$ cat config.mk
export PLATFORM = ihp-sg13g2
export DESIGN_NAME = bus_frame_target_flat
export DESIGN_NICKNAME = d
export VERILOG_FILES = /design/src/rtl/bus_frame_pkg.sv /design/src/rtl/bus_frame_target_if.sv /design/src/rtl/byte_shift_word.sv /design/src/rtl/bus_frame_target.sv /design/src/flat_wrapper.sv
export SDC_FILE = /design/constraint.sdc
export NUM_CORES = 1
export LEC_CHECK = 0
export BUFFER_PORTS_ARGS = -buffer_cell sg13g2_buf_4
export CAP_MARGIN = 20
export CELL_PAD_IN_SITES_DETAIL_PLACEMENT = 1
export CELL_PAD_IN_SITES_GLOBAL_PLACEMENT = 1
export CORE_UTILIZATION = 51
export DETAILED_ROUTE_END_ITERATION = 10
export PLACE_DENSITY = 0.85
export SLEW_MARGIN = 20
export SYNTH_ARGS = -nofsm -noshare
export SYNTH_HDL_FRONTEND = slang
export SYNTH_HIERARCHICAL = 1
export SYNTH_SLANG_ARGS = --single-unit
$ cat constraint.sdc
create_clock -name clk -period 4.8 [get_ports clk]
set_input_delay 0.48 -clock clk [delete_from_list [all_inputs] [get_ports clk]]
set_output_delay 0.48 -clock clk [all_outputs]
set_load 0.05 [all_outputs]
$ cat src/rtl/bus_frame_pkg.sv
// rtl/bus_frame_pkg.sv - shared state type and frame constants for the bus frame target
package bus_frame_pkg;

    typedef enum logic [1:0] {
        IDLE,
        COLLECT,
        MEM,
        RETURN
    } frame_state_e;

    localparam int unsigned CTRL_WRITE_BIT   = 0;
    localparam int unsigned FRAME_BYTES      = 4;
    localparam logic [31:0] ERR_WORD_DEFAULT = 32'hDEAD_BEEF;

endpackage

$ cat src/rtl/bus_frame_target_if.sv
// rtl/bus_frame_target_if.sv - word request/ack bus between the frame target and memory
interface bus_frame_target_if;
    import bus_frame_pkg::*;

    logic                       mem_req;
    logic                       mem_we;
    logic [FRAME_BYTES*8-1:0]   mem_addr;
    logic [FRAME_BYTES*8-1:0]   mem_wdata;
    logic                       mem_ack;
    logic [FRAME_BYTES*8-1:0]   mem_rdata;

    modport master (
        output mem_req,
        output mem_we,
        output mem_addr,
        output mem_wdata,
        input  mem_ack,
        input  mem_rdata
    );

    modport slave (
        input  mem_req,
        input  mem_we,
        input  mem_addr,
        input  mem_wdata,
        output mem_ack,
        output mem_rdata
    );

endinterface

$ cat src/rtl/byte_shift_word.sv
// rtl/byte_shift_word.sv - 4-byte LSB-first word register with per-byte capture and whole-word load
module byte_shift_word
    import bus_frame_pkg::*;
(
    input  logic                     clk,
    input  logic                     rst,
    input  logic                     cap_en,
    input  logic [1:0]               byte_idx,
    input  logic [7:0]               byte_in,
    input  logic                     load_en,
    input  logic [FRAME_BYTES*8-1:0] load_word,
    output logic [FRAME_BYTES*8-1:0] word_out
);

    logic [FRAME_BYTES*8-1:0] word_q;

    // A whole-word load wins over a byte capture; callers never assert both.
    always_ff @(posedge clk) begin
        if (rst) begin
            word_q <= '0;
        end else if (load_en) begin
            word_q <= load_word;
        end else if (cap_en) begin
            word_q[8*byte_idx +: 8] <= byte_in;
        end
    end

    assign word_out = word_q;

endmodule

$ cat src/rtl/bus_frame_target.sv
// rtl/bus_frame_target.sv - byte-serial bus frame deserializer issuing one word request per frame
module bus_frame_target
    import bus_frame_pkg::*;
#(
    parameter int unsigned ACK_WINDOW = 2,
    parameter logic [31:0] ERR_WORD   = ERR_WORD_DEFAULT
) (
    input  logic               clk,
    input  logic               rst,
    input  logic               frame_start,
    input  logic [7:0]         addr_byte,
    input  logic [7:0]         wdata_byte,
    bus_frame_target_if.master mem,
    output logic [7:0]         rdata_byte,
    output logic               data_oe,
    output logic               busy,
    output logic               err
);

    // Frame cycle numbers t at which each stage ends. The phase counter holds
    // the current t; T_RET_LAST wraps to 0 for ACK_WINDOW = 7, and so does the
    // 4-bit phase, so the comparison still lands on the right cycle.
    localparam logic [3:0] T_COLLECT_LAST = 4'd5;
    localparam logic [3:0] T_MEM_LAST     = 4'(5 + ACK_WINDOW);
    localparam logic [3:0] T_RET_FIRST    = 4'(6 + ACK_WINDOW);
    localparam logic [3:0] T_RET_LAST     = 4'(9 + ACK_WINDOW);

    frame_state_e state_q, state_d;
    logic [3:0]   phase_q, phase_d;

    logic         mem_req_q;
    logic         mem_we_q;
    logic         err_q;
    logic [31:0]  mem_addr_q;
    logic [31:0]  mem_wdata_q;

    logic         cap_en;
    logic [1:0]   cap_idx;
    logic         req_set;
    logic         req_clr;
    logic         err_set;
    logic         rd_load;
    logic [31:0]  rd_load_word;

    logic [31:0]  addr_word;
    logic [31:0]  wdata_word;
    logic [31:0]  rd_word;
    logic [1:0]   ret_idx;

    byte_shift_word u_addr (
        .clk       (clk),
        .rst       (rst),
        .cap_en    (cap_en),
        .byte_idx  (cap_idx),
        .byte_in   (addr_byte),
        .load_en   (1'b0),
        .load_word ('0),
        .word_out  (addr_word)
    );

    byte_shift_word u_wdata (
        .clk       (clk),
        .rst       (rst),
        .cap_en    (cap_en),
        .byte_idx  (cap_idx),
        .byte_in   (wdata_byte),
        .load_en   (1'b0),
        .load_word ('0),
        .word_out  (wdata_word)
    );

    byte_shift_word u_rdata (
        .clk       (clk),
        .rst       (rst),
        .cap_en    (1'b0),
        .byte_idx  (2'd0),
        .byte_in   (8'd0),
        .load_en   (rd_load),
        .load_word (rd_load_word),
        .word_out  (rd_word)
    );

    always_comb begin
        state_d      = state_q;
        phase_d      = phase_q;
        cap_en       = 1'b0;
        cap_idx      = 2'd0;
        req_set      = 1'b0;
        req_clr      = 1'b0;
        err_set      = 1'b0;
        rd_load      = 1'b0;
        rd_load_word = mem.mem_rdata;

        if (frame_start) begin
            // A new frame from any state abandons the old one, including any
            // ack or timeout that would have completed on this edge.
            cap_en  = 1'b1;
            cap_idx = 2'd0;
            req_clr = 1'b1;
            phase_d = 4'd2;
            state_d = COLLECT;
        end else begin
            case (state_q)
                IDLE: begin
                    phase_d = '0;
                end

                COLLECT: begin
                    phase_d = phase_q + 4'd1;
                    if (phase_q == T_COLLECT_LAST) begin
                        req_set = 1'b1;
                        state_d = MEM;
                    end else begin
                        // t2..t4 carry bytes 1..3
                        cap_en  = 1'b1;
                        cap_idx = 2'(phase_q - 4'd1);
                    end
                end

                MEM: begin
                    phase_d = phase_q + 4'd1;
                    if (mem_req_q && mem.mem_ack) begin
                        req_clr = 1'b1;
                        rd_load = !mem_we_q;
                    end
                    // The window is always served in full so frame length
                    // does not depend on how quickly memory answers.
                    if (phase_q == T_MEM_LAST) begin
                        if (mem_req_q && !mem.mem_ack) begin
                            req_clr      = 1'b1;
                            err_set      = 1'b1;
                            rd_load      = !mem_we_q;
                            rd_load_word = ERR_WORD;
                        end
                        if (mem_we_q) begin
                            phase_d = '0;
                            state_d = IDLE;
                        end else begin
                            state_d = RETURN;
                        end
                    end
                end

                RETURN: begin
                    phase_d = phase_q + 4'd1;
                    if (phase_q == T_RET_LAST) begin
                        phase_d = '0;
                        state_d = IDLE;
                    end
                end

                default: begin
                    phase_d = '0;
                    state_d = IDLE;
                end
            endcase
        end
    end

    always_ff @(posedge clk) begin
        if (rst) begin
            state_q     <= IDLE;
            phase_q     <= '0;
            mem_req_q   <= 1'b0;
            mem_we_q    <= 1'b0;
            err_q       <= 1'b0;
            mem_addr_q  <= '0;
            mem_wdata_q <= '0;
        end else begin
            state_q <= state_d;
            phase_q <= phase_d;
            if (req_set) begin
                mem_req_q   <= 1'b1;
                mem_we_q    <= addr_byte[CTRL_WRITE_BIT];
                mem_addr_q  <= addr_word;
                mem_wdata_q <= wdata_word;
            end else if (req_clr) begin
                mem_req_q <= 1'b0;
            end
            if (err_set) begin
                err_q <= 1'b1;
            end
        end
    end

    assign ret_idx       = 2'(phase_q - T_RET_FIRST);

    assign mem.mem_req   = mem_req_q;
    assign mem.mem_we    = mem_we_q;
    assign mem.mem_addr  = mem_addr_q;
    assign mem.mem_wdata = mem_wdata_q;

    assign busy          = (state_q != IDLE);
    assign data_oe       = (state_q == RETURN);
    assign rdata_byte    = data_oe ? rd_word[8*ret_idx +: 8] : 8'd0;
    assign err           = err_q;

endmodule

$ cat src/flat_wrapper.sv
// flat-port wrapper written by rule: the top's interface ports become plain ports
module bus_frame_target_flat import bus_frame_pkg::*;
#(
    parameter int unsigned ACK_WINDOW = 2,
    parameter logic [31:0] ERR_WORD   = ERR_WORD_DEFAULT
)
  (clk, rst, frame_start, addr_byte, wdata_byte, rdata_byte, data_oe, busy, err, mem_mem_req, mem_mem_we, mem_mem_addr, mem_mem_wdata, mem_mem_ack, mem_mem_rdata);
  bus_frame_target_if mem_i ();
  input  logic clk;
  input  logic rst;
  input  logic frame_start;
  input  logic [7:0] addr_byte;
  input  logic [7:0] wdata_byte;
  output logic [7:0] rdata_byte;
  output logic data_oe;
  output logic busy;
  output logic err;
  output wire logic [$bits(mem_i.mem_req)-1:0] mem_mem_req;
  output wire logic [$bits(mem_i.mem_we)-1:0] mem_mem_we;
  output wire logic [$bits(mem_i.mem_addr)-1:0] mem_mem_addr;
  output wire logic [$bits(mem_i.mem_wdata)-1:0] mem_mem_wdata;
  input wire logic [$bits(mem_i.mem_ack)-1:0] mem_mem_ack;
  input wire logic [$bits(mem_i.mem_rdata)-1:0] mem_mem_rdata;
  assign mem_mem_req = mem_i.mem_req;
  assign mem_mem_we = mem_i.mem_we;
  assign mem_mem_addr = mem_i.mem_addr;
  assign mem_mem_wdata = mem_i.mem_wdata;
  assign mem_i.mem_ack = mem_mem_ack;
  assign mem_i.mem_rdata = mem_mem_rdata;
  bus_frame_target #(.ACK_WINDOW(ACK_WINDOW), .ERR_WORD(ERR_WORD)) u_core (.clk(clk), .rst(rst), .frame_start(frame_start), .addr_byte(addr_byte), .wdata_byte(wdata_byte), .mem(mem_i), .rdata_byte(rdata_byte), .data_oe(data_oe), .busy(busy), .err(err));
endmodule
After elaboration in Yosys (flattened, before gate mapping)
Cells that the tools add are included.
- register bits: 169
- input bits: 52
- output and inout bits: 77
- word-level logic and storage cells: 87
- add/subtract/negate cells: 4
- equal/unequal tests: 12
- shifts and indexed selects: 4
- muxes and demuxes: 43
- reductions and logical operators: 12
- operator list (operator ; number):
    two-way mux 32 bit ; 4
    variable part select 8 x 34 -> 32 bit ; 2
    bitwise mux 32 bit ; 2
    negation 5 -> 34 bit ; 1
    variable shift 8 x 34 -> 32 bit, first input constant ; 1
    variable part select 32 x 6 -> 8 bit ; 1
    two-way mux 1 bit ; 23
    two-way mux 2 bit ; 8
    case mux 4 bit (4 select lines) ; 1
    two-way mux 4 bit ; 3
    equality test 4 x 3 -> 1 bit, second input constant ; 2
    two-way mux 8 bit ; 1
    AND reduction 4 bit ; 2
    inequality test 3 x 2 -> 1 bit, second input constant ; 2
    case mux 2 bit (3 select lines) ; 1
    adder 4 x 1 -> 4 bit, second input constant ; 1
    equality test 2 bit, second input constant ; 2
    equality test 4 bit, second input constant ; 1
    inequality test 2 x 1 -> 1 bit, second input constant ; 2
    nonzero test 2 bit ; 2
    nonzero test 4 bit ; 1
    subtractor 2 x 1 -> 2 bit, second input constant ; 2
    inequality test 3 bit, second input constant ; 1
    nonzero test 3 bit ; 1
    other kinds (6) ; 8

Longest topological paths before layout
Gate-level depths: netlist of run 1.
- depth after elaboration: 8
- depth in mapped cells: 10
- depth with buffers taken out: 6

By module
The synthesis of run 1 kept the hierarchy.
- modules (own cells, without submodules) (module ; instances ; cells each ; area each (um^2)):
    bus_frame_target ; 1 ; 407 ; 6662.5
    byte_shift_word (u_core.u_addr ...) ; 2 ; 179 ; 3265.9
    byte_shift_word (u_core.u_wdata) ; 1 ; 179 ; 3137.1

Least setup slack after synthesis of run 1
OpenSTA, ideal clock, no wires.
- path type: input-to-reg
- start point: in frame_start
- end point: reg u_core.u_addr.word_q[10], in the netlist u_core/u_addr/word_out[10]
- setup time: 0.126 ns
- arrival time: 1.516 ns
- slack: 3.159 ns
- cell stages on the path: 7
- cell sequence: buf_1 -> nor3_1 -> buf_8 -> nand3b_1 -> buf_2 -> a221oi_1 -> nor3_1
- word-level cells in the longest chain between the ends: 4
- elaborated cells between the ends (all ways): 6
- classes of those cells: add/sub: 1; shift: 2; mux: 3
- ends and longest elaborated chain (element ; line ; source):
    start: declaration ; flat_wrapper.sv:11 ; input logic frame_start;
    two-way mux 2 bit * ; bus_frame_target.sv:94 ; if (frame_start) begin
    net u_core.cap_idx[0] ; bus_frame_target.sv:38 ; logic [1:0] cap_idx;
    negation 5 -> 34 bit * ; byte_shift_word.sv:24 ; word_q[8*byte_idx +: 8] <= byte_in;
    variable part select 8 x 34 -> 32 bit / variable shift 8 x 34 -> 32 bit (equally long branches) ; byte_shift_word.sv:24 ;
    bitwise mux 32 bit * ; byte_shift_word.sv:24 ;
    end signal: assignment ; byte_shift_word.sv:22 ; word_q <= load_word;
    end signal: indexed assignment ; byte_shift_word.sv:24 ;
    end: declaration ; byte_shift_word.sv:15 ; logic [FRAME_BYTES*8-1:0] word_q;
Mark *: on every way through the listed nets, which the timed path passes. The rest lies on a longest branch.
A chain may end at the register's enable or synchronous reset.

Worst setup path in the final report of run 1
- start point: reg u_core.state_q[0]
- end point: reg u_core.u_addr.word_q[11], in the netlist u_core/u_addr/word_out[11]
- word-level cells in the longest chain between the ends: 6
- elaborated cells between the ends (all ways): 9
- classes of those cells: add/sub: 1; eq/ne: 1; shift: 2; mux: 5
- ends and longest elaborated chain (element ; line ; source):
    start: declaration ; bus_frame_target.sv:28 ; frame_state_e state_q, state_d;
    start signal: assignment ; bus_frame_target.sv:170 ; state_q <= state_d;
    equality test 2 x 1 -> 1 bit * ; bus_frame_target.sv:103 ; case (state_q)
    two-way mux 2 bit * ; bus_frame_target.sv:103 ;
    two-way mux 2 bit * ; bus_frame_target.sv:94 ;
    net u_core.cap_idx[0] ; bus_frame_target.sv:38 ;
    negation 5 -> 34 bit * ; byte_shift_word.sv:24 ;
    variable part select 8 x 34 -> 32 bit / variable shift 8 x 34 -> 32 bit (equally long branches) ; byte_shift_word.sv:24 ;
    bitwise mux 32 bit * ; byte_shift_word.sv:24 ;
Marks and branches as above.

==> flow_summary_export.csv, run 1 <==
group,metric,value,unit
logic_synthesis,synth_compound_area_share,16.3,%
logic_synthesis,synth_area_leaders,"dfrbpq_1, a221oi_1, nand2_1",
logic_synthesis,synth_ff_type,"dfrbpq_1",
logic_synthesis,synth-seq-area-share,50.7,%
route,drt-initial-drc-count,503,
finish,instances_no_fill,1375,
critical_path,path_cells,"nand2b_1 -> nor3_1 -> buf_1 -> buf_1 -> buf_1 -> nand3b_1 -> a221oi_1 -> nor3_1",
die,core_area,31000,um2
critical_path,crit_buf_inv,3,
logic_synthesis,synthCells,944,
clocking,cts-buffers-inserted,49,
global_routing,grt_start_max_net_pins,65,
die,die_w,214,um
critical_path,arrival,2.47,ns
die,chipHeight,214,um
global_routing,first_global_vias,8387,
logic_synthesis,syn_avg_cell_area,17.3,um2
route,antenna_left,0,
logic_synthesis,synth-seq-cells,169,
clocking,root_buffer,"buf_8",
route,drt_first_pass_iters,4,
critical_path,cpMostUsedCell,"buf_1",
placement,routabilityCongestion,0.500,
finish,utilization,67.5,%
clocking,cts_setup_buffers,0,
finish,fin_area,21000,um2
pwr,p_leak,605,nW
critical_path,slowest_delay,0.40,ns
placement,io_buffers,128,
critical_path,cp.required,5.06,ns
logic_synthesis,yosysWarnings,7,
clocking,ctsResizeCount,0,
finish,multi_input_area,6620,um2
timing,fmax,0.452,GHz
run_status,status,"finished, violations left",
logic_synthesis,synth-simple-area-share,22.2,%
global_routing,grt_first_pass_wirelength,58800,um
die,fp-row-count,46,
route,metal3_length,16100,um
finish,antennaDiodeCount,0,
logic_synthesis,synth_xor_area_share,0.0889,%
critical_path,crit_type,"reg2reg",
clocking,clock_sinks,169,
route,vias,7876,
logic_synthesis,synth_comb_area_leader,"simple AND/OR/NAND/NOR gates",
die,start_util,52.6,%
global_routing,grt_overflow_total,0,
clocking,htreeDepth,5,
run_status,violations,"max-fanout violations",
timing,rsz0062_at_grt,"false",
placement,dp_cells,1317,
route,wl_per_cell,27.2,um
logic_synthesis,synthMostInstantiatedCell,"dfrbpq_1",
run,cap_violations,0,
route,viasPerCell,5.73,
pwr,powerDensity,175,nW/um2
clocking,cts_tree,"done",
critical_path,critPathTopFamily,"simple AND/OR/NAND/NOR gates",
timing,timing.hold.ws,0.260,ns
logic_synthesis,netlist_area,16300,um2
timing,hold_viol_final,0,
timing,relSlewSlack,80.5,%
logic_synthesis,synthDistinctLibCells,31,
timing,min_period_over_period,46.1,%
critical_path,crit_path_max_fanout,8,
placement,dp_hpwl,27300,um
route,drc_errors,0,
timing,finalSetupTns,0,ns
route,routed_wl,37500,um
route,wirelength_metal2,20700,um
die,fp.dieArea,45800,um2
clocking,insertion_delay,0.39,ns
logic_synthesis,synth_top_area_share,50.7,%
critical_path,cp-start-kind,"flip-flop",
logic_synthesis,synth_commonest_cells,"dfrbpq_1, nand2_1, nor2b_1",
timing,tightest_slew,0.488,ns
timing,report.final.slew_viol_count,0,
critical_path,crit_slowest_cell,"nand3b_1",
worst_hold_path,hold_path_class,"in2reg",
finish,nFillCells,2048,
timing,drv_fanout,1,
logic_synthesis,synthMuxAreaShare,1.98,%
critical_path,end_kind,"flip-flop",
pwr,ir_drop,2820,uV
route,wl_metal4,678,um
finish,register_area,8280,um2
timing,fin_worst_skew,0.0313,ns
logic_synthesis,yosysTopAreaCell,"dfrbpq_1",
die,ios,129,
global_routing,track_usage,11.0,%
global_routing,antenna_found_initial,0,
finish,area_growth,28.3,%
clocking,clk_pin_slew,0.03,ns
placement,place_area,19400,um2
finish,layout.nets,1420,
clocking,hold_buffers,0,
die,tapCellCount,0,
timing,setup_violations,0,
timing,period_minus_slack,2.21,ns
clocking,clk_path_buf_depth,3,
finish,drive_above_1_share,15.6,%
[state kept, by name (all words and copies together), names as in the netlist]
| register | flops |
|---|---|
| u_core/mem.mem_req | 1 |
| u_core/u_wdata/word_out | 32 |
| u_core/phase_q | 4 |
| u_core/state_q | 2 |
| u_core/u_addr/word_out | 32 |
| u_core/err | 1 |
| u_core/mem.mem_addr | 32 |
| u_core/mem.mem_wdata | 32 |
| u_core/u_rdata/word_out | 32 |
| u_core/mem.mem_we | 1 |
[per-stage QoR]
step	setup WS (ns)	power [mW]
final	2.59	3.66
after global routing	2.43	3.77
after CTS	2.63	3.66
after detailed placement	2.56	2.19
after global placement	2.62	2.18
after floorplan	3.16	2.15
[path summary, 6_finish.rpt]
path	depth (start not counted)	start	endpoint	slack (ns)
hold / removal	2	rst	u_core/state_q[0]	0.26
hold reg to reg	2	u_core/u_addr/word_out[18]	u_core/mem.mem_addr[18]	0.30
setup / recovery	8	u_core/state_q[0]	u_core/u_addr/word_out[11]	2.59
setup reg to reg	8	u_core/state_q[0]	u_core/u_addr/word_out[11]	2.59
[kinds of logic (layout without fill, tap and decap cells)]
group                  count (synthesis)  count (layout)
buffers and inverters                121             293
other                                  5             264
AO/OA/AOI/OAI                        224             224
XOR/XNOR                               1               1
multiplexers                           9               9
AND/OR/NAND/NOR                      415             415
flip-flops                           169             169
[routing by layer]
| metal | GRT usage (%) | up-vias | part of all wire, % |
|---|---|---|---|
| Metal2 | 28.3 | 3679 | 55 |
| Metal1 | - | 4045 | - |
| Metal3 | 16.9 | 152 | 43 |
| Metal5 | 0 | - | 0 |
| Metal4 | 0 | 0 | 1.8 |
[worst reg2reg max path, delay by kind of cell (launching register included)]
kind / cells / stage delay, ns
AOI/OAI and AO/OA: 1 / 0.26
buffers and inverters: 3 / 0.59
and+or+nand+nor: 4 / 0.99
DFF: 1 / 0.26
[cell type report]
type	instances	share of cell area, %
multi-input combinational	649	31.6
sequential	169	39.5
inverter	28	0.727
timing repair buffer	207	11.6
clock inverter	9	0.234
clock buffer	49	7.18
tie	264	9.14
[cell usage in the layout, fill, tap and decap left out]
cell / count
nor2b_2: 15
inv_1: 37
tielo: 95
a21oi_2: 18
a221oi_1: 97
nand2b_1: 2
nand2_1: 136
nand2b_2: 2
mux4_1: 8
nor3_1: 77
buf_8: 33
nand3b_1: 9
buf_4: 128
nor2_1: 7
tiehi: 169
and2_1: 36
o21ai_1: 33
nor2b_1: 98
buf_1: 79
xor2_1: 1
and2_2: 2
nand4_1: 1
nor4_2: 1
a21oi_1: 76
or2_1: 24
or4_1: 1
nand3_1: 4
mux2_1: 1
buf_16: 16
dfrbpq_1: 169
[report_power, final]
group	switching (mW)	total, mW	internal [mW]
registers	0.0212	1.98	1.96
logic	0.123	0.208	0.0847
clock network	0.478	1.47	0.995
total	0.622	3.66	3.04
Note: power is estimated with default switching activity, not from simulation.
==> run 2: changes to the inputs <==
CORE_UTILIZATION = 42   (was 51)
PLACE_DENSITY = 0.75   (was 0.85)
clock period = 1.9 ns   (was 4.8 ns; I/O delays follow)
==> flow_summary_export.csv, run 2 (synthesis results as in run 1) <==
group,metric,value,unit
timing,setup_violations,0,
clocking,insertion_delay,0.37,ns
route,drt_first_pass_iters,4,
route,antenna_left,0,
clocking,hold_buffers,1,
finish,area_growth,29.7,%
global_routing,first_global_vias,8363,
finish,utilization,55.8,%
route,drt-initial-drc-count,379,
critical_path,path_cells,"buf_1 -> mux4_1 -> and2_1 -> buf_4",
critical_path,cp.required,1.71,ns
timing,relSlewSlack,84.0,%
critical_path,cp-start-kind,"flip-flop",
route,vias,7566,
placement,io_buffers,128,
finish,antennaDiodeCount,0,
critical_path,slowest_delay,0.36,ns
placement,place_area,19600,um2
die,die_w,232,um
route,wl_metal4,302,um
die,ios,129,
finish,instances_no_fill,1399,
die,chipHeight,232,um
critical_path,crit_path_max_fanout,8,
pwr,p_leak,1030,nW
finish,layout.nets,1444,
timing,min_period_over_period,89.4,%
placement,dp_cells,1340,
die,fp.dieArea,53900,um2
clocking,cts_tree,"done",
clocking,cts-buffers-inserted,49,
pwr,ir_drop,9930,uV
global_routing,track_usage,8.85,%
critical_path,crit_slowest_cell,"buf_1",
critical_path,end_kind,"output port",
route,wl_per_cell,25.5,um
pwr,powerDensity,435,nW/um2
placement,dp_hpwl,27300,um
timing,period_minus_slack,1.70,ns
finish,drive_above_1_share,16.0,%
pwr,power,9.22,mW
clocking,ctsResizeCount,0,
critical_path,crit_type,"reg2out",
clocking,cts_setup_buffers,0,
timing,finalSetupTns,0,ns
die,start_util,43.0,%
global_routing,grt_start_max_net_pins,65,
run,cap_violations,0,
die,fp-row-count,51,
critical_path,arrival,1.51,ns
route,wirelength_metal2,19400,um
run_status,status,"finished, violations left",
timing,hold_viol_final,0,
clocking,htreeDepth,5,
clocking,clk_path_buf_depth,3,
finish,layout_common_cells,"dfrbpq_1, tiehi, nand2_1",
route,metal3_length,15900,um
timing,fmax,0.589,GHz
worst_hold_path,hold_path_class,"in2reg",
timing,report.final.slew_viol_count,0,
route,viasPerCell,5.41,
timing,fin_worst_skew,0.0101,ns
global_routing,antenna_found_initial,0,
die,core_area,37900,um2
finish,fin_area,21200,um2
timing,tightest_slew,0.402,ns
finish,nFillCells,2572,
clocking,clock_sinks,169,
clocking,clk_pin_slew,0.03,ns
route,routed_wl,35600,um
run_status,violations,"max-fanout violations",
clocking,root_buffer,"buf_8",
timing,rsz0062_at_grt,"false",
timing,drv_fanout,1,
placement,routabilityCongestion,0.503,
critical_path,crit_buf_inv,2,
global_routing,grt_first_pass_wirelength,56500,um
route,drc_errors,0,
die,tapCellCount,0,
global_routing,grt_overflow_total,0,
critical_path,critPathTopFamily,"buffers and inverters",
run 2: cell count changes in the layout (fill, tap and decap cells not counted):
cell / change
buf_1: +14
buf_2: +7
buf_8: +2
dlygate4sd3_1: +1
run 2: area by class of cell:
cell class | count | area [um2] | area share (%)
clock buffer | 49 | 1500 | 7.10
sequential | 169 | 8280 | 39.1
tie | 264 | 1920 | 9.04
multi-input combinational | 649 | 6620 | 31.3
timing repair buffer | 231 | 2660 | 12.6
clock inverter | 9 | 49.0 | 0.231
inverter | 28 | 152 | 0.719
run 2: tightest hold or removal path: stages:
cell and delay (ns):
buf_4 0.07, a21oi_1 0.05, nor2_1 0.03
run 2: layer usage:
metal	global-route usage [%]	vias up	part of all wire, %
Metal4	0.0242	2	0.85
Metal2	21.9	3396	54
Metal3	14.3	67	45
Metal5	0	-	0.039
Metal1	-	4101	-
run 2: path summary, 6_finish.rpt:
check                                      to  slack [ns]                        from  cells past startpoint
setup reg to reg  u_core/u_wdata/word_out[15]        0.29           u_core/state_q[1]                      7
setup / recovery                rdata_byte[3]        0.20           u_core/phase_q[0]                      4
hold / removal              u_core/phase_q[1]        0.01                 frame_start                      3
hold reg to reg       u_core/mem.mem_addr[12]        0.29  u_core/u_addr/word_out[12]                      2
run 2: power breakdown:
group,switching (mW),total (mW),internal [mW]
registers,0.0495,5.00,4.96
clock network,1.18,3.69,2.51
logic,0.302,0.522,0.220
run 2: through the flow:
step | setup WS (ns) | hold WS (ns)
CTS | 0.167 | 0.00712
global placement | 0.319 | 0.287
global route | 0.0878 | 0.00106
detailed placement | 0.270 | 0.289
finish | 0.201 | 0.0123
floorplan | 0.337 | 0.274
==> run 3: changes to the inputs <==
GPL_TIMING_DRIVEN = 0   (was default)
==> flow_summary_export.csv, run 3 (synthesis results as in run 1) <==
group,metric,value,unit
run_status,status,"finished, violations left",
run_status,violations,"max-fanout violations",
finish,layout_common_cells,"dfrbpq_1, tiehi, nand2_1",
placement,place_area,20400,um2
timing,fin_worst_skew,0.00415,ns
die,core_area,37900,um2
pwr,p_leak,991,nW
global_routing,grt_first_pass_wirelength,62600,um
die,fp.dieArea,53900,um2
die,start_util,43.0,%
timing,tightest_slew,0.282,ns
placement,io_buffers,126,
die,fp-row-count,51,
finish,drive_above_1_share,19.6,%
timing,relSlewSlack,88.7,%
critical_path,worst-r2r-cell-count,10,
global_routing,grt_start_max_net_pins,17,
critical_path,cp-start-kind,"flip-flop",
global_routing,grt_overflow_total,0,
timing,min_period_over_period,95.0,%
critical_path,crit_buf_inv,4,
die,chipHeight,232,um
critical_path,slowest_delay,0.22,ns
worst_hold_path,hold_path_class,"in2reg",
route,drt-initial-drc-count,384,
route,wl_per_cell,28.4,um
critical_path,critPathTopFamily,"buffers and inverters",
route,antenna_left,0,
run,cap_violations,0,
route,vias,7914,
finish,nFillCells,2543,
critical_path,reg2reg_setup_slack,0.1,ns
clocking,cts_tree,"done",
placement,routabilityCongestion,0.498,
timing,setup_violations,0,
finish,area_growth,35.4,%
critical_path,cp.required,2.13,ns
timing,finalSetupTns,0,ns
critical_path,rr_endpoint,"u_core/u_addr/word_out[5]",
placement,dp_cells,1385,
clocking,clock_sinks,169,
clocking,htreeDepth,5,
placement,dp_hpwl,31900,um
timing,hold_viol_final,0,
finish,fin_area,22100,um2
timing,fmax,0.554,GHz
global_routing,antenna_found_initial,0,
critical_path,path_cells,"nand3b_1 -> buf_1 -> nor2_1 -> o21ai_1 -> buf_2 -> nor2b_2 -> buf_8 -> buf_1 -> a21oi_2 -> a221oi_1",
global_routing,track_usage,10.1,%
route,drc_errors,0,
pwr,power,9.38,mW
critical_path,cpMostUsedCell,"buf_1",
critical_path,arrival,2.03,ns
die,ios,129,
clocking,clk_path_buf_depth,3,
route,viasPerCell,5.46,
route,wirelength_metal2,22200,um
clocking,cts-buffers-inserted,49,
critical_path,crit_cells,10,
critical_path,startpoint,"u_core/phase_q[3]",
clocking,clk_pin_slew,0.03,ns
route,metal3_length,18400,um
clocking,root_buffer,"buf_8",
pwr,ir_drop,8000,uV
route,drt_first_pass_iters,4,
critical_path,crit_type,"reg2reg",
clocking,insertion_delay,0.37,ns
timing,period_minus_slack,1.80,ns
route,wl_metal4,618,um
timing,drv_fanout,1,
critical_path,end_kind,"flip-flop",
pwr,powerDensity,424,nW/um2
die,die_w,232,um
critical_path,crit_path_max_fanout,8,
critical_path,crit_end,"u_core/u_addr/word_out[5]",
critical_path,r2r_start,"u_core/phase_q[3]",
critical_path,crit_slowest_cell,"dfrbpq_1",
global_routing,first_global_vias,8736,
timing,report.final.slew_viol_count,0,
die,tapCellCount,0,
finish,layout.nets,1495,
finish,antennaDiodeCount,0,
finish,instances_no_fill,1450,
route,highest_layer,"Metal4",
route,routed_wl,41200,um
run 3: changes by cell type in the layout (fill, tap and decap cells not counted):
cell    delta
buf_2     +28
nor3_1     -2
nor3_2     +2
buf_1      -7
buf_8     +23
buf_16     +2
buf_4      +5
run 3: how the worst min path moves through the flow:
stage / startpoint / to / slack (ns) / cells after the start
2_1_floorplan: u_core/u_addr/word_out[28] / u_core/mem.mem_addr[28] / 0.27 / 2
3_3_place_gp: u_core/u_addr/word_out[7] / u_core/mem.mem_addr[7] / 0.28 / 2
3_5_place_dp: u_core/mem.mem_addr[30] / u_core/mem.mem_addr[30] / 0.29 / 2
4_1_cts: addr_byte[0] / u_core/mem.mem_we / 0.01 / 3
5_1_grt: addr_byte[0] / u_core/mem.mem_we / 0.0005 / 3
6_report: addr_byte[0] / u_core/mem.mem_we / 0.03 / 3
run 3: worst register-to-register path: stages (launching register included):
cell      delay [ns]
dfrbpq_1        0.22
nand3b_1        0.09
buf_1           0.15
nor2_1          0.07
o21ai_1         0.14
buf_2           0.20
nor2b_2         0.20
buf_8           0.11
buf_1           0.21
a21oi_2         0.12
a221oi_1        0.15
run 3: what timing repair did:
item / CTS / global route
endpoints found under the hold margin: 4 / 0
endpoints found under the setup margin: 64 / 64
resized for setup: 4 / 6
pin swaps: 1 / 2
setup buffers: 3 / 3
hold buffers: 1 / 0
run 3: layout make-up:
| cell class | instances | area (um2) | share of cell area [%] |
|---|---|---|---|
| Buffer | 93 | 1240 | 5.61 |
| Clock buffer | 49 | 1500 | 6.80 |
| Clock inverter | 9 | 49.0 | 0.222 |
| Inverter | 28 | 152 | 0.689 |
| Multi-Input combinational cell | 649 | 6640 | 30.0 |
| Sequential cell | 169 | 8280 | 37.5 |
| Tie cell | 264 | 1920 | 8.67 |
| Timing Repair Buffer | 189 | 2330 | 10.5 |
run 3: layer usage:
layer	vias up	track usage, %
Metal3	85	16.5
Metal4	0	0.153
Metal2	3621	24.6
Metal1	4208	-
Metal5	-	0
run 3: metrics by stage:
step	hold WS (ns)	setup slack [ns]	utilization [%]
2_1_floorplan	0.274	0.337	-
3_3_place_gp	0.285	-0.224	52.8
3_5_place_dp	0.293	-0.591	53.9
4_1_cts	0.0103	0.0160	58.1
5_1_grt	0.000460	-0.0198	58.3
6_report	0.0305	0.0953	58.3
run 3: where the power goes:
group	internal, mW	switching [mW]
sequential	4.95	0.0488
combinational	0.277	0.341
clock	2.51	1.24
